This run uses the ASAP7 PDK with modified .lib files. The gates' delay, capacitance and power values were changed, so the results differ from those of the original ASAP7. The other PDK files (.lef, .gds, wire RC) are unchanged.

[config.mk]
export PLATFORM = asap7
export DESIGN_NAME = mult_datapath
export DESIGN_NICKNAME = d
export VERILOG_FILES = /design/src/rtl/mult_pkg.sv /design/src/rtl/mult_result_buf.sv /design/src/rtl/mult_datapath.sv
export SDC_FILE = /design/constraint.sdc
export NUM_CORES = 1
export LEC_CHECK = 0
export BUFFER_PORTS_ARGS = -buffer_cell BUFx4_ASAP7_75t_R
export CORE_ASPECT_RATIO = 0.6
export CORE_MARGIN = 2.5
export CORE_UTILIZATION = 35
export CORNER = TC
export DETAILED_ROUTE_END_ITERATION = 7
export PLACE_DENSITY = 0.55
export SYNTH_ARGS = -nofsm -noshare
export SYNTH_HDL_FRONTEND = slang
export SYNTH_SLANG_ARGS = --single-unit
export TC_NLDM_LIB_FILES = /design/modified/asap7sc7p5t_AO_RVT_TT_nldm_211120.lib /design/modified/asap7sc7p5t_INVBUF_RVT_TT_nldm_220122.lib /design/modified/asap7sc7p5t_OA_RVT_TT_nldm_211120.lib /design/modified/asap7sc7p5t_SIMPLE_RVT_TT_nldm_211120.lib /design/modified/asap7sc7p5t_SEQ_RVT_TT_nldm_220123.lib
[constraint.sdc]
# times in ps, capacitances in fF
create_clock -name SYS_CLOCK -period 410 [get_ports SYS_CLOCK]
set_input_delay 41 -clock SYS_CLOCK [delete_from_list [all_inputs] [get_ports SYS_CLOCK]]
set_output_delay 41 -clock SYS_CLOCK [all_outputs]
set_load 2 [all_outputs]
[src/rtl/mult_pkg.sv]
// Shared types for the repeated-addition multiplier (datapath and control FSM).
package mult_pkg;

    localparam int DEF_WIDTH  = 3;
    localparam int DEF_PWIDTH = 2 * DEF_WIDTH;

    typedef logic [DEF_WIDTH-1:0]  operand_t;
    typedef logic [DEF_PWIDTH-1:0] product_t;

    typedef enum logic [1:0] {
        ALU_SRC_SUM  = 2'd0,
        ALU_SRC_ZERO = 2'd1
    } alu_src_e;

    function automatic product_t zext_operand(input operand_t op);
        return {{DEF_WIDTH{1'b0}}, op};
    endfunction

endpackage

[src/rtl/mult_result_buf.sv]
// One-entry product buffer with valid/ready handshake.
// Optional sticky overwrite detection when MULT_DP_OVERRUN_EN is defined.
module mult_result_buf
    import mult_pkg::*;
#(
    parameter int PW = DEF_PWIDTH
) (
    input  logic          clk,
    input  logic          rst,
    input  logic          load,
    input  logic [PW-1:0] d,
    input  logic          ready,
    output logic [PW-1:0] f,
    output logic          f_valid,
    output logic          overrun
);

    logic [PW-1:0] f_r;
    logic          valid_r;

    // Product register and valid flag; a new load wins over a same-cycle consume.
    always_ff @(posedge clk or posedge rst) begin
        if (rst) begin
            f_r     <= {PW{1'b0}};
            valid_r <= 1'b0;
        end else if (load) begin
            f_r     <= d;
            valid_r <= 1'b1;
        end else if (valid_r && ready) begin
            f_r     <= f_r;
            valid_r <= 1'b0;
        end else begin
            f_r     <= f_r;
            valid_r <= valid_r;
        end
    end

`ifdef MULT_DP_OVERRUN_EN
    logic overrun_r;

    // Sticky flag: a held result was replaced before the consumer took it.
    always_ff @(posedge clk or posedge rst) begin
        if (rst) begin
            overrun_r <= 1'b0;
        end else if (load && valid_r && !ready) begin
            overrun_r <= 1'b1;
        end else begin
            overrun_r <= overrun_r;
        end
    end

    assign overrun = overrun_r;
`else
    assign overrun = 1'b0;
`endif

    assign f       = f_r;
    assign f_valid = valid_r;

endmodule

[src/rtl/mult_datapath.sv]
// Repeated-addition multiplier datapath: operand regs, accumulator, loop counter, result buffer.
// Build option: MULT_DP_OVERRUN_EN enables the sticky OVERRUN flag in the result buffer.
module mult_datapath
    import mult_pkg::*;
#(
    parameter int WIDTH = DEF_WIDTH
) (
    input  logic                 SYS_CLOCK,
    input  logic                 DP_ARESET,
    input  logic [WIDTH-1:0]     A,
    input  logic [WIDTH-1:0]     B,
    input  logic                 LOAD_A_REG,
    input  logic                 LOAD_B_REG,
    input  logic                 LOAD_R1_REG,
    input  logic                 ALU_CONT,
    input  logic                 MUX_IN1_CONT,
    input  logic                 SCLR,
    input  logic                 INC,
    input  logic                 LOAD_F_REG,
    output logic                 R2_LT_B,
    output logic [2*WIDTH-1:0]   F,
    output logic                 F_VALID,
    input  logic                 F_READY,
    output logic                 OVERRUN
);

    localparam int PW = 2 * WIDTH;

    logic [WIDTH-1:0] a_reg_r;
    logic [WIDTH-1:0] b_reg_r;
    logic [PW-1:0]    r1_r;
    logic [WIDTH-1:0] r2_r;
    logic [PW-1:0]    mux_in1_s;
    logic [PW-1:0]    alu_out_s;
    logic [WIDTH:0]   r2_next_s;

    // Operand capture, independent strobes per operand.
    always_ff @(posedge SYS_CLOCK or posedge DP_ARESET) begin
        if (DP_ARESET) begin
            a_reg_r <= {WIDTH{1'b0}};
            b_reg_r <= {WIDTH{1'b0}};
        end else begin
            a_reg_r <= LOAD_A_REG ? A : a_reg_r;
            b_reg_r <= LOAD_B_REG ? B : b_reg_r;
        end
    end

    // Input mux and ALU; A_REG is zero-extended so the sum never truncates for legal operands.
    always_comb begin
        mux_in1_s = {PW{1'b0}};
        alu_out_s = {PW{1'b0}};
        if (MUX_IN1_CONT) begin
            mux_in1_s = {PW{1'b0}};
        end else begin
            mux_in1_s = r1_r;
        end
        if (ALU_CONT) begin
            alu_out_s = {PW{1'b0}};
        end else begin
            alu_out_s = mux_in1_s + {{WIDTH{1'b0}}, a_reg_r};
        end
    end

    // Accumulator R1.
    always_ff @(posedge SYS_CLOCK or posedge DP_ARESET) begin
        if (DP_ARESET) begin
            r1_r <= {PW{1'b0}};
        end else if (LOAD_R1_REG) begin
            r1_r <= alu_out_s;
        end else begin
            r1_r <= r1_r;
        end
    end

    // Iteration counter R2; clear dominates increment.
    always_ff @(posedge SYS_CLOCK or posedge DP_ARESET) begin
        if (DP_ARESET) begin
            r2_r <= {WIDTH{1'b0}};
        end else if (SCLR) begin
            r2_r <= {WIDTH{1'b0}};
        end else if (INC) begin
            r2_r <= r2_r + {{(WIDTH-1){1'b0}}, 1'b1};
        end else begin
            r2_r <= r2_r;
        end
    end

    // Post-increment compare at WIDTH+1 bits so the loop runs exactly B_REG times.
    assign r2_next_s = {1'b0, r2_r} + {{WIDTH{1'b0}}, 1'b1};
    assign R2_LT_B   = (r2_next_s < {1'b0, b_reg_r});

    mult_result_buf #(
        .PW (PW)
    ) u_result_buf (
        .clk     (SYS_CLOCK),
        .rst     (DP_ARESET),
        .load    (LOAD_F_REG),
        .d       (r1_r),
        .ready   (F_READY),
        .f       (F),
        .f_valid (F_VALID),
        .overrun (OVERRUN)
    );

endmodule

[asap7_excerpts/config.mk]
# From asap7/config.mk (excerpt)
# A value set with ?= is a default, which the design's own settings replace.
export DONT_USE_CELLS          = *x1p*_ASAP7* *xp*_ASAP7*
export DONT_USE_CELLS          += SDF* ICG*
export IO_PLACER_H             ?= M4
export IO_PLACER_V             ?= M5
export PLACE_DENSITY ?= 0.60
export MIN_ROUTING_LAYER       ?= M2
export MIN_CLK_ROUTING_LAYER   ?= M4
export MAX_ROUTING_LAYER       ?= M7
[asap7_excerpts/tech.lef]
# From asap7/lef/asap7_tech_1x_201209.lef (excerpt)
LAYER M1
  TYPE ROUTING ;
  DIRECTION VERTICAL ;
  PITCH 0.036 ;
  WIDTH 0.018 ;
END M1
LAYER M2
  TYPE ROUTING ;
  DIRECTION HORIZONTAL ;
  WIDTH 0.018 ;
  PITCH 0.045 0.036 ;
END M2
LAYER M3
  TYPE ROUTING ;
  DIRECTION VERTICAL ;
  PITCH 0.036 ;
  WIDTH 0.018 ;
END M3
LAYER M4
  TYPE ROUTING ;
  DIRECTION HORIZONTAL ;
  PITCH 0.048 ;
  WIDTH 0.024 ;
END M4
LAYER M5
  TYPE ROUTING ;
  DIRECTION VERTICAL ;
  PITCH 0.048 ;
  WIDTH 0.024 ;
END M5
LAYER M6
  TYPE ROUTING ;
  DIRECTION HORIZONTAL ;
  PITCH 0.064 ;
  WIDTH 0.032 ;
END M6
LAYER M7
  TYPE ROUTING ;
  DIRECTION VERTICAL ;
  PITCH 0.064 ;
  WIDTH 0.032 ;
  TYPE ROUTING ;
  DIRECTION VERTICAL ;
END M7
# From asap7/lef/asap7sc7p5t_28_R_1x_220121a.lef (excerpt)
SITE asap7sc7p5t
  CLASS CORE ;
  SIZE 0.054 BY 0.270 ;
END asap7sc7p5t
[asap7_excerpts/setRC.tcl]
# From asap7/setRC.tcl (excerpt)
# Resistance in kohm and capacitance in fF, per um of wire. Final timing uses extracted values instead.
set_layer_rc -layer M2 -resistance 4.62311E-02 -capacitance 1.84542E-01
set_layer_rc -layer M3 -resistance 3.63251E-02 -capacitance 1.53955E-01
set_layer_rc -layer M4 -resistance 2.03083E-02 -capacitance 1.89434E-01
set_layer_rc -layer M5 -resistance 1.93005E-02 -capacitance 1.71593E-01
set_layer_rc -layer M6 -resistance 1.18619E-02 -capacitance 1.76146E-01
set_layer_rc -layer M7 -resistance 1.25311E-02 -capacitance 1.47030E-01
set_wire_rc -signal -resistance 3.23151E-02 -capacitance 1.73323E-01
set_wire_rc -clock -resistance 5.13971E-02 -capacitance 1.44549E-01
[asap7_excerpts/modified/cells.lib]
/* Modified .lib (not the original ASAP7 values) */
/* An excerpt, not the whole library; the values are the modified ones that the flow read. It holds,
   for a selection of cell families, the type with the most instances after synthesis of run 1. It
   also covers part of the worst setup path after synthesis of run 1. Some of that path's arcs have
   their delay table, with only the index points near the path's slews and loads. Where several
   tables fit an arc's edges, the slowest sets its delay; tables that set no delay on this path are
   left out. The other tables are samples, cut to their first index points. All files have the units
   and conditions of the first. Everything else is left out. */
/* /design/modified/asap7sc7p5t_AO_RVT_TT_nldm_211120.lib (modified) */
library (asap7sc7p5t_AO_RVT_TT_nldm_211120) {
  delay_model : table_lookup;
  capacitive_load_unit (1,ff);
  leakage_power_unit : "1pW";
  time_unit : "1ps";
  voltage_unit : "1V";
  input_threshold_pct_fall : 50;
  input_threshold_pct_rise : 50;
  nom_voltage : 0.7;
  output_threshold_pct_fall : 50;
  output_threshold_pct_rise : 50;
  slew_lower_threshold_pct_fall : 10;
  slew_lower_threshold_pct_rise : 10;
  slew_upper_threshold_pct_fall : 90;
  slew_upper_threshold_pct_rise : 90;
  lu_table_template (delay_template_7x7_x1) {
    variable_1 : input_net_transition;
    variable_2 : total_output_net_capacitance;
  }
  cell (AO21x1_ASAP7_75t_R) {
    area : 0.08748;
    leakage_power () {
      value : 175.933;
    }
    pin (Y) {
      direction : output;
      function : "(A1 * A2) + (B)";
      timing () {
        related_pin : "A1";
        timing_sense : positive_unate;
        timing_type : combinational;
        cell_rise (delay_template_7x7_x1) {
          index_1 ("5, 10, 20");
          index_2 ("0.72, 1.44, 2.88");
          values ( \
            "12.2848, 14.696, 19.0774", \
            "13.1011, 15.5111, 19.8885", \
            "14.6005, 17.0131, 21.3994" \
          );
        }
      }
    }
    pin (A1) {
      direction : input;
      capacitance : 0.417019;
    }
    pin (A2) {
      direction : input;
      capacitance : 0.427515;
    }
    pin (B) {
      direction : input;
      capacitance : 0.428053;
    }
  }
}
/* /design/modified/asap7sc7p5t_INVBUF_RVT_TT_nldm_220122.lib (modified) */
library (asap7sc7p5t_INVBUF_RVT_TT_nldm_211120) {
  lu_table_template (delay_template_7x7_x1) {
    variable_1 : input_net_transition;
    variable_2 : total_output_net_capacitance;
  }
  power_lut_template (power_template_7x7_x1) {
    variable_1 : input_transition_time;
    variable_2 : total_output_net_capacitance;
  }
  cell (BUFx2_ASAP7_75t_R) {
    area : 0.0729;
    leakage_power () {
      value : 252.388;
    }
    pin (Y) {
      direction : output;
      function : "A";
      timing () {
        related_pin : "A";
        timing_sense : positive_unate;
        timing_type : combinational;
        cell_rise (delay_template_7x7_x1) {
          index_1 ("5, 10");
          index_2 ("1.44, 2.88, 5.76");
          values ( \
            "12.5115, 14.9611, 19.3753", \
            "13.8249, 16.223, 20.7181" \
          );
        }
      }
      internal_power () {
        related_pin : "A";
        rise_power (power_template_7x7_x1) {
          index_1 ("5, 10");
          index_2 ("1.44, 2.88, 5.76");
          values ( \
            "0.121655, 0.127473, 0.132726", \
            "0.119104, 0.124438, 0.130388" \
          );
        }
      }
    }
    pin (A) {
      direction : input;
      capacitance : 0.464823;
    }
  }
  cell (INVx1_ASAP7_75t_R) {
    area : 0.04374;
    leakage_power () {
      value : 87.4815;
    }
    pin (Y) {
      direction : output;
      function : "!A";
      timing () {
        related_pin : "A";
        timing_sense : negative_unate;
        timing_type : combinational;
        cell_fall (delay_template_7x7_x1) {
          index_1 ("5, 10, 20");
          index_2 ("0.72, 1.44");
          values ( \
            "4.68404, 6.54905", \
            "6.01616, 7.92449", \
            "7.88276, 10.432" \
          );
        }
      }
    }
    pin (A) {
      direction : input;
      capacitance : 0.52074;
    }
  }
}
/* /design/modified/asap7sc7p5t_OA_RVT_TT_nldm_211120.lib (modified) */
library (asap7sc7p5t_OA_RVT_TT_nldm_211120) {
  lu_table_template (delay_template_7x7_x1) {
    variable_1 : input_net_transition;
    variable_2 : total_output_net_capacitance;
  }
  power_lut_template (power_template_7x7_x1) {
    variable_1 : input_transition_time;
    variable_2 : total_output_net_capacitance;
  }
  cell (OA21x2_ASAP7_75t_R) {
    area : 0.10206;
    leakage_power () {
      value : 247.173;
    }
    pin (Y) {
      direction : output;
      function : "(A1 * B) + (A2 * B)";
      timing () {
        related_pin : "B";
        timing_sense : positive_unate;
        timing_type : combinational;
        when : "(A1 * !A2)";
        cell_fall (delay_template_7x7_x1) {
          index_1 ("5, 10");
          index_2 ("1.44, 2.88, 5.76");
          values ( \
            "19.9525, 23.478, 29.5595", \
            "22.0779, 25.6001, 31.6803" \
          );
        }
      }
      internal_power () {
        related_pin : "B";
        when : "(!A1 * A2)";
        rise_power (power_template_7x7_x1) {
          index_1 ("5, 10");
          index_2 ("1.44, 2.88");
          values ( \
            "0.18193, 0.190722", \
            "0.178051, 0.186578" \
          );
        }
      }
    }
    pin (A1) {
      direction : input;
      capacitance : 0.404919;
    }
    pin (A2) {
      direction : input;
      capacitance : 0.42697;
    }
    pin (B) {
      direction : input;
      capacitance : 0.418037;
    }
  }
}
/* /design/modified/asap7sc7p5t_SIMPLE_RVT_TT_nldm_211120.lib (modified) */
library (asap7sc7p5t_SIMPLE_RVT_TT_nldm_211120) {
  lu_table_template (delay_template_7x7_x1) {
    variable_1 : input_net_transition;
    variable_2 : total_output_net_capacitance;
  }
  cell (AND3x1_ASAP7_75t_R) {
    area : 0.08748;
    leakage_power () {
      value : 125.95;
    }
    pin (Y) {
      direction : output;
      function : "(A * B * C)";
      timing () {
        related_pin : "B";
        timing_sense : positive_unate;
        timing_type : combinational;
        cell_rise (delay_template_7x7_x1) {
          index_1 ("5, 10, 20");
          index_2 ("0.72, 1.44");
          values ( \
            "17.218, 20.0296", \
            "18.0751, 20.8794", \
            "19.7714, 22.5597" \
          );
        }
      }
    }
    pin (A) {
      direction : input;
      capacitance : 0.418726;
    }
    pin (B) {
      direction : input;
      capacitance : 0.392641;
    }
    pin (C) {
      direction : input;
      capacitance : 0.392126;
    }
  }
  cell (FAx1_ASAP7_75t_R) {
    area : 0.20412;
    leakage_power () {
      value : 305.552;
    }
    pin (CON) {
      direction : output;
      function : "(!A * !B) + (!A * !CI) + (!B * !CI)";
      timing () {
        related_pin : "CI";
        timing_sense : negative_unate;
        timing_type : combinational;
        when : "(!A * B)";
        cell_rise (delay_template_7x7_x1) {
          index_1 ("5, 10, 20, 40");
          index_2 ("0.72, 1.44, 2.88");
          values ( \
            "17.4174, 22.8973, 33.6331", \
            "18.868, 24.3249, 35.0696", \
            "21.7049, 27.2438, 37.9738", \
            "27.7137, 33.4489, 44.1839" \
          );
        }
      }
    }
    pin (SN) {
      direction : output;
      function : "(A * B * !CI) + (A * !B * CI) + (!A * B * CI) + (!A * !B * !CI)";
    }
    pin (A) {
      direction : input;
      capacitance : 1.75388;
    }
    pin (B) {
      direction : input;
      capacitance : 1.91684;
    }
    pin (CI) {
      direction : input;
      capacitance : 1.43468;
    }
  }
  cell (NAND2x1_ASAP7_75t_R) {
    area : 0.08748;
    leakage_power () {
      value : 137.766;
    }
    pin (Y) {
      direction : output;
      function : "(!A) + (!B)";
      timing () {
        related_pin : "A";
        timing_sense : negative_unate;
        timing_type : combinational;
        cell_rise (delay_template_7x7_x1) {
          index_1 ("5, 10");
          index_2 ("0.72, 1.44, 2.88");
          values ( \
            "7.36774, 9.47232, 13.5772", \
            "8.58567, 10.7593, 14.8505" \
          );
        }
      }
    }
    pin (A) {
      direction : input;
      capacitance : 0.712932;
    }
    pin (B) {
      direction : input;
      capacitance : 0.713038;
    }
  }
  cell (NOR2x1_ASAP7_75t_R) {
    area : 0.08748;
    leakage_power () {
      value : 132.121;
    }
    pin (Y) {
      direction : output;
      function : "(!A * !B)";
      timing () {
        related_pin : "A";
        timing_sense : negative_unate;
        timing_type : combinational;
        cell_rise (delay_template_7x7_x1) {
          index_1 ("5, 10");
          index_2 ("0.72, 1.44, 2.88");
          values ( \
            "11.6802, 15.211, 22.1669", \
            "13.5724, 17.1312, 24.1233" \
          );
        }
      }
    }
    pin (A) {
      direction : input;
      capacitance : 0.680925;
    }
    pin (B) {
      direction : input;
      capacitance : 0.691682;
    }
  }
  cell (OR3x2_ASAP7_75t_R) {
    area : 0.10206;
    pin (Y) {
      direction : output;
      function : "(A) + (B) + (C)";
      timing () {
        related_pin : "A";
        timing_sense : positive_unate;
        timing_type : combinational;
        cell_fall (delay_template_7x7_x1) {
          index_1 ("40, 80");
          index_2 ("1.44, 2.88");
          values ( \
            "36.9545, 40.5425", \
            "45.6789, 49.3605" \
          );
        }
      }
    }
    pin (A) {
      direction : input;
      capacitance : 0.51457;
    }
    pin (B) {
      direction : input;
      capacitance : 0.479467;
    }
    pin (C) {
      direction : input;
      capacitance : 0.505009;
    }
  }
  cell (OR4x1_ASAP7_75t_R) {
    area : 0.10206;
    leakage_power () {
      value : 152.782;
    }
    pin (Y) {
      direction : output;
      function : "(A) + (B) + (C) + (D)";
    }
    pin (A) {
      direction : input;
      capacitance : 0.518672;
    }
    pin (B) {
      direction : input;
      capacitance : 0.480114;
    }
    pin (C) {
      direction : input;
      capacitance : 0.476566;
    }
    pin (D) {
      direction : input;
      capacitance : 0.493492;
    }
  }
  cell (TIEHIx1_ASAP7_75t_R) {
    area : 0.04374;
    leakage_power () {
      value : 1.28018;
    }
    pin (H) {
      direction : output;
      function : "1";
    }
  }
  cell (XNOR2x2_ASAP7_75t_R) {
    area : 0.16038;
    leakage_power () {
      value : 416.305;
    }
    pin (Y) {
      direction : output;
      function : "(A * B) + (!A * !B)";
      timing () {
        related_pin : "B";
        timing_sense : positive_unate;
        timing_type : combinational;
        when : "A";
        cell_rise (delay_template_7x7_x1) {
          index_1 ("20, 40");
          index_2 ("1.44, 2.88, 5.76");
          values ( \
            "21.1896, 24.1149, 29.1552", \
            "25.7547, 28.7205, 33.7552" \
          );
        }
      }
    }
    pin (A) {
      direction : input;
      capacitance : 0.836483;
    }
    pin (B) {
      direction : input;
      capacitance : 0.808699;
    }
  }
}
/* /design/modified/asap7sc7p5t_SEQ_RVT_TT_nldm_220123.lib (modified) */
library (asap7sc7p5t_SEQ_RVT_TT_nldm_220123) {
  lu_table_template (delay_template_7x7) {
    variable_1 : input_net_transition;
    variable_2 : total_output_net_capacitance;
  }
  power_lut_template (passive_power_template_7x1) {
    variable_1 : input_transition_time;
  }
  cell (DFFASRHQNx1_ASAP7_75t_R) {
    area : 0.37908;
    leakage_power () {
      value : 380.893;
    }
    pin (QN) {
      direction : output;
      function : "IQN";
      timing () {
        related_pin : "CLK";
        timing_sense : non_unate;
        timing_type : rising_edge;
        cell_fall (delay_template_7x7) {
          index_1 ("5, 10");
          index_2 ("2.88, 5.76");
          values ( \
            "78.6428, 94.355", \
            "80.6661, 96.3782" \
          );
        }
      }
    }
    pin (CLK) {
      direction : input;
      capacitance : 0.393464;
      internal_power () {
        when : "(!D * !RESETN * !SETN * !QN)";
        rise_power (passive_power_template_7x1) {
          index_1 ("5, 10, 20");
          values ( \
            "0.312406, 0.309006, 0.303297" \
          );
        }
      }
    }
    pin (D) {
      direction : input;
      capacitance : 0.477427;
    }
    pin (RESETN) {
      direction : input;
      capacitance : 0.628821;
    }
    pin (SETN) {
      direction : input;
      capacitance : 0.917532;
    }
    ff (IQN,IQNN) {
      clear : "!SETN";
      clocked_on : "CLK";
      next_state : "!D";
      preset : "!RESETN";
    }
  }
}
(results with the modified .lib)
**Cells and area after synthesis of run 1, for the excerpt's cell types**

Cells by type:

| cell type | number | area (µm²) |
|---|---|---|
| DFFASRHQNx1 | 22 | 8.340 |
| BUFx2 | 21 | 1.531 |
| INVx1 | 21 | 0.919 |
| NAND2x1 | 15 | 1.312 |
| OA21x2 | 14 | 1.429 |
| AO21x1 | 8 | 0.700 |
| AND3x1 | 5 | 0.437 |
| NOR2x1 | 5 | 0.437 |
| XNOR2x2 | 3 | 0.481 |
| OR4x1 | 3 | 0.306 |
| FAx1 | 1 | 0.204 |
| OR3x2 | 1 | 0.102 |
| TIEHIx1 | 1 | 0.044 |
| types not in the excerpt (12) | 19 | 2.158 |
| all cells | 139 | 18.400 |

**Cell delays on the worst setup path before layout of run 1**

OpenSTA, ideal clock, no wires.

- Path type: register -> register
- Launch clock arrival: 0.0 ps

Arc by arc:

| cell type | timing arc | edge in and out | input slew (ps) | load capacitance (fF) | arc delay (ps) |
|---|---|---|---|---|---|
| DFFASRHQNx1 | CLK->QN | rise->fall | 0.0 | 3.12 | 77.9 |
| OR3x2 | A->Y | fall->fall | 46.4 | 1.86 | 39.4 |
| FAx1 | CI->CON | fall->rise | 14.3 | 0.81 | 20.8 |
| XNOR2x2 | B->Y | rise->rise | 37.8 | 0.79 | 23.9 |
| AND3x1 | B->Y | rise->rise | 8.1 | 0.52 | 17.0 |
| INVx1 | A->Y | rise->fall | 8.4 | 0.41 | 4.8 |
| OA21x2 | B->Y | fall->fall | 4.3 | 0.81 | 18.1 |
| OAI22x1 | B2->Y | fall->rise | 10.9 | 0.48 | 15.3 |

- Arrival: 217.2 ps
- Data required time: 379.0 ps
- Slack: 161.9 ps

(results with the modified .lib)
==> metrics, run 1 <==
Via density=5.51; Worst Tran Pin Value=131 ps; Routed WL=332 um; share of layout cells above drive strength 1=32.5%; die width=14.4 um; crit share post-route=65.7%; H-tree depth=1; Switching Share=27.9%; antenna diode count=0; DR vias=1135; Worst EP required=369 ps; clock latency on the worst-skew pair=33 ps; Mapped Avg Cell Area=0.132 um^2; # DRC=0; synthesized instance count=139; critical path's most frequent cell=AO21x1; sequential share of power=52.9%; synthesis-to-finish area growth=17.7%; Comb pwr share=26.3%; Multi-input gate area=7.38 um^2; die footprint=152 um^2; First DRT Iteration DRCs=39; total core area=50.2 um^2; Worst Setup End Kind=output port; I/O pin count=26; num rows=20; die span in y=10.6 um; Final Hold Viols=0; CTS tree=done; Clock Sinks=22; CP max stage delay=87 ps; #FFs+latches synth=22; CP arrival=228 ps; Internal Pwr Total=0.0000983 W; clock power share=20.8%; # placed instances=202; WL per Instance=1.61 um; Final HPWL DP=271 um; area occupied by registers=8.34 um^2; status=finished, final reports clean; min cycle time layout=269 ps; Cell variety after synth=25; Final Power=0.000136 W; Final Setup Violations=0; crit-path max FO=4; total track usage=2.63%; antenna-violating nets left=0; Peak VDD IR=0.00193 V; P_sw=0.0000380 W; fill cell count=265; global route overflow=0; Cell Pwr Density=6300 mW/mm^2; synthesis warning total=1; Max-cap violations=0; RD Place Congestion=0.499; CP bufs+invs=1; setup TNS=0 ps; Post-Layout Cell Count=206; CP cell instances=OA211x2 -> AO21x1 -> AO21x1 -> BUFx4; largest net degree at the start of global routing=23; CTS clk-pin slew, worst paths=25 ps; Final Max Tran Viols=0; Critical Path Source Type=flip-flop; Post-CTS Resized=0; buffer count from post-CTS setup fixing=0; Final Core Density=43.2%; CTS root buf=BUFx2; Top Family by Delay on Critical Path=compound AO/OA/AOI/OAI gates; vias in the first global route=983; hold buffer count at cts=0; slowest stage cell, crit path=DFFASRHQNx1; slew margin rel.=58.9%; Initial Util=36.7%; Setup CP Type=reg2out; Num CTS Buffers=3; first-pass GRT wire length=511 um; first-pass iteration count of the detailed router=2; leakage power=21.6 nW; worst hold path class=in2reg; Port Buffers=24; Worst Skew=2.85 ps; RSZ-0062 raised after global routing=false; Layout Nets=185; register area share after synthesis=45.3%; f_max=3710 MHz; clock tree buffer depth=2; cell area after synthesis=18.4 um^2
-- cell type report --
class | instances | share of cell area [%]
flip-flops and latches | 22 | 38.5
multi-input cells | 72 | 34.1
repair buffers | 24 | 11.3
well taps | 40 | 5.39
tie cells | 23 | 4.65
inverters | 21 | 4.24
clock buffers | 4 | 1.82
-- state kept, by name, summed over array words and instances, names as in the netlist --
register / count
b_reg_r: 3
r2_r: 3
r1_r: 6
a_reg_r: 3
u_result_buf.f: 6
u_result_buf.f_valid: 1
-- placed cells by master, fill, tap and decap left out --
cell,n
BUFx8,1
AND3x1,5
OR2x2,3
AO21x1,8
OA211x2,2
NOR2x1,5
TIELOx1,1
OR3x1,2
NAND2x1,15
NOR3x1,1
XOR2x2,1
OR4x1,3
AND2x2,2
AO22x1,1
DFFASRHQNx1,22
BUFx2,3
OA21x2,14
TIEHIx1,22
FAx1,1
INVx1,21
XNOR2x2,3
OAI22x1,2
BUFx4,24
AO221x1,1
OAI21x1,2
OR3x2,1
-- path summary, 6_finish.rpt --
check | depth (start not counted) | to | start | slack, ps
min in group asynchronous | 2 | b_reg_r[2]$_DFFE_PP0P_ | DP_ARESET | 26
hold reg to reg | 2 | u_result_buf.f_valid$_DFFE_PP0P_ | u_result_buf.f_valid$_DFFE_PP0P_ | 65
max in group asynchronous | 2 | u_result_buf.f[2]$_DFFE_PP0P_ | DP_ARESET | 354
setup / recovery | 4 | R2_LT_B | r2_r[1]$_DFFE_PP0P_ | 141
hold / removal | 2 | r1_r[2]$_DFFE_PP0P_ | ALU_CONT | 14
setup reg to reg | 7 | r1_r[2]$_DFFE_PP0P_ | r1_r[0]$_DFFE_PP0P_ | 156
-- metal layers --
metal | GRT usage [%] | wire length, um | part of all wire (%) | vias up
M7 | 0 | 0 | 0 | -
M6 | 0 | 0 | 0 | 0
M5 | 0.919 | 20 | 6.0 | 0
M4 | 1.76 | 30 | 9.0 | 21
M3 | 4.67 | 144 | 43 | 40
M2 | 5.56 | 137 | 41 | 622
M1 | - | - | - | 452
-- kinds of logic (layout without fill, tap and decap cells) --
kind of cell	after synthesis	in the layout	synth area share [%]
AO/OA/AOI/OAI	30	30	17.2
XOR/XNOR	4	4	3.49
adder cells (fa/ha/maj)	1	1	1.11
buffers and inverters	43	49	14.1
flip-flops	22	22	45.3
other	2	23	0.475
AND/OR/NAND/NOR	37	37	18.3
-- cells in the mapped netlist --
| cell | n | share of area [%] |
|---|---|---|
| AND2x2 | 2 | 0.95 |
| AND3x1 | 5 | 2.4 |
| AO21x1 | 8 | 3.8 |
| AO221x1 | 1 | 0.79 |
| AO22x1 | 1 | 0.71 |
| BUFx2 | 21 | 8.3 |
| BUFx6f | 1 | 0.79 |
| DFFASRHQNx1 | 22 | 45 |
| FAx1 | 1 | 1.1 |
| INVx1 | 21 | 5.0 |
| NAND2x1 | 15 | 7.1 |
| NOR2x1 | 5 | 2.4 |
| NOR3x1 | 1 | 0.87 |
| OA211x2 | 2 | 1.3 |
| OA21x2 | 14 | 7.8 |
| OAI21x1 | 2 | 1.3 |
| OAI22x1 | 2 | 1.6 |
| OR2x2 | 3 | 1.4 |
| OR3x1 | 2 | 0.95 |
| OR3x2 | 1 | 0.55 |
| OR4x1 | 3 | 1.7 |
| TIEHIx1 | 1 | 0.24 |
| TIELOx1 | 1 | 0.24 |
| XNOR2x2 | 3 | 2.6 |
| XOR2x2 | 1 | 0.87 |
-- per-stage QoR --
stage          setup WS [ps]  instance area (um^2)  hold WS [ps]
2_1_floorplan            162                  19.3          36.3
3_5_place_dp             157                  21.3          56.8
5_1_grt                  131                  21.7          10.5
4_1_cts                  139                  21.7          13.0
6_report                 141                  21.7          14.3
3_3_place_gp             159                  21.3          56.5
-- power groups by stage --
stage                logic, W  clock network [W]  registers, W
finish              0.0000358          0.0000284     0.0000722
global route        0.0000381          0.0000309     0.0000726
CTS                 0.0000364          0.0000293     0.0000722
global placement    0.0000357                  0     0.0000739
floorplan           0.0000312                  0     0.0000732
detailed placement  0.0000363                  0     0.0000740
No activity file was read; power rests on OpenSTA's default activity.
==> run 2, diff against run 1 <==
==> constraint.sdc (replaced) <==
# times in ps, capacitances in fF
create_clock -name SYS_CLOCK -period 270 [get_ports SYS_CLOCK]
set_input_delay 27 -clock SYS_CLOCK [delete_from_list [all_inputs] [get_ports SYS_CLOCK]]
set_output_delay 27 -clock SYS_CLOCK [all_outputs]
set_load 2 [all_outputs]
(results with the modified .lib)
==> metrics, run 2 (synthesis results as in run 1) <==
status=finished, final reports clean; num rows=20 (unchanged); antenna diode count=0 (unchanged); Initial Util=36.7% (unchanged); WHS Path Cells=2 (unchanged); Worst Tran Pin Value=133 ps (+1.33 ps); FF-to-FF Start=r1_r[1]$_DFFE_PP0P_; Top Usage Layer GRT=M2; CTS clk-pin slew, worst paths=26 ps (+2 ps); grt M2 use=5.81% (+0.25 points); die span in y=10.6 um (unchanged); Worst EP required=243 ps (-126 ps); Post-Layout Cell Count=209 (+1.5%); RSZ-0062 raised after global routing=false; global route overflow=0 (unchanged); total track usage=2.70% (+0.068 points); min cycle time layout=258 ps; Num CTS Buffers=3 (unchanged); Final Max Tran Viols=0 (unchanged); Cell Pwr Density=9500 mW/mm^2 (+51%); share of layout cells above drive strength 1=33.7% (+1.2 points); Layout Nets=188 (+1.6%); first-pass GRT wire length=533 um (+4.3%); die width=14.4 um (unchanged); Worst Skew=2.24 ps (-0.606 ps); Via density=5.60 (+1.6%); largest net degree at the start of global routing=23 (unchanged); commonest non-fill, non-tap cell in the layout=BUFx4; # DRC=0 (unchanged); I/O pin count=26 (unchanged); leakage power=22.2 nW (+2.6%); Final Setup Violations=0 (unchanged); First DRT Iteration DRCs=32 (-18%); grt M3 use=4.65% (-0.020 points); Post-CTS Resized=0 (unchanged); HP Start=LOAD_R1_REG; WHS Endpoint=r1_r[3]$_DFFE_PP0P_; setup TNS=0 ps (unchanged); most frequent cells in the layout=24 x BUFx4, 22 x DFFASRHQNx1, 22 x TIEHIx1; clock latency on the worst-skew pair=33 ps (about the same); Max-cap violations=0 (unchanged); Clock Sinks=22 (unchanged); crit-path max FO=4 (unchanged); synthesis-to-finish area growth=19.0%; slew margin rel.=58.5% (-0.41 points); Worst Setup End Kind=output port; FF-to-FF End=r1_r[2]$_DFFE_PP0P_; f_max=3880 MHz; Final Hold Viols=0 (unchanged); Critical Path Source Type=flip-flop; die footprint=152 um^2 (unchanged); M4 usage=1.78% (+0.025 points); CP arrival=231 ps (+2 ps); antenna-violating nets left=0 (unchanged); first-pass iteration count of the detailed router=2 (unchanged); WL per Instance=1.57 um (-2.6%); worst setup path startpoint=r2_r[1]$_DFFE_PP0P_; clock tree buffer depth=2 (unchanged); crit share post-route=95.4%; fill cell count=279 (+5.3%); worst r2r path cells=7 (unchanged); Peak VDD IR=0.00242 V (+25%); # placed instances=204 (+0.99%); CTS root buf=BUFx2; DR vias=1170 (+3.1%); vias in the first global route=1045 (+6.3%); FF-to-FF setup slack=34 ps (-122 ps); RD Place Congestion=0.501 (+0.40%); Routed WL=328 um (-1.2%); CTS tree=done; H-tree depth=1 (unchanged); Final HPWL DP=267 um (-1.5%); Setup CP Type=reg2out; Port Buffers=24 (unchanged); total core area=50.2 um^2 (unchanged); buffer count from post-CTS setup fixing=0 (unchanged); worst hold path class=in2reg
-- run 2: cell count changes in the layout (fill, tap and decap cells not counted) --
cell,before,now
BUFx2,3,4
BUFx3,0,2
-- run 2: worst max-delay path by stage --
stage                           to  slack, ps  cells past startpoint
6_report                   R2_LT_B         12                      4
5_1_grt                    R2_LT_B          6                      4
4_1_cts                    R2_LT_B         13                      4
3_5_place_dp   r1_r[2]$_DFFE_PP0P_         33                      7
3_3_place_gp   r1_r[2]$_DFFE_PP0P_         34                      7
2_1_floorplan  r1_r[2]$_DFFE_PP0P_         22                      7
-- run 2: what timing repair did --
item                                    in CTS  in global routing
endpoints found under the setup margin       0                  0
hold buffers                                 1                  0
hold endpoints to repair                     1                  0
-- run 2: critical path, stage by stage, from the launching register on --
cell and delay, ps:
DFFASRHQNx1 88, OA211x2 59, AO21x1 16, AO21x1 14
BUFx4 19
-- run 2: power breakdown --
part / internal, W / switching [W] / total, W
Combinational: 0.0000317 / 0.0000245 / 0.0000563
Sequential: 0.000102 / 0.00000694 / 0.000109
Clock: 0.0000167 / 0.0000263 / 0.0000430
-- run 2: area by class of cell --
cell class	count	area (um^2)	area share, %
Tap cell	40	1.17	5.33
Inverter	21	0.919	4.19
Timing Repair Buffer	27	2.70	12.3
Tie cell	23	1.01	4.59
Clock buffer	4	0.394	1.80
Multi-Input combinational cell	72	7.38	33.7
Sequential cell	22	8.34	38.1
-- run 2: stage by stage --
stage          utilization [%]  instance area (um^2)  hold WS (ps)  power (W)  setup WS, ps
3_5_place_dp              42.7                  21.4          42.6   0.000168          32.8
3_3_place_gp              42.7                  21.4          42.3   0.000168          34.3
5_1_grt                   43.7                  21.9         0.179   0.000217          6.47
4_1_cts                   43.7                  21.9         0.223   0.000211          12.8
2_1_floorplan                -                  19.3          22.3   0.000159          21.9
6_report                  43.7                  21.9          1.91   0.000208          12.3
-- run 2: routing by layer --
| metal | part of all wire (%) | wire, um |
|---|---|---|
| M7 | 0 | 0 |
| M2 | 41 | 134 |
| M3 | 42 | 138 |
| M6 | 0 | 0 |
| M4 | 9.5 | 31 |
| M5 | 7.6 | 25 |
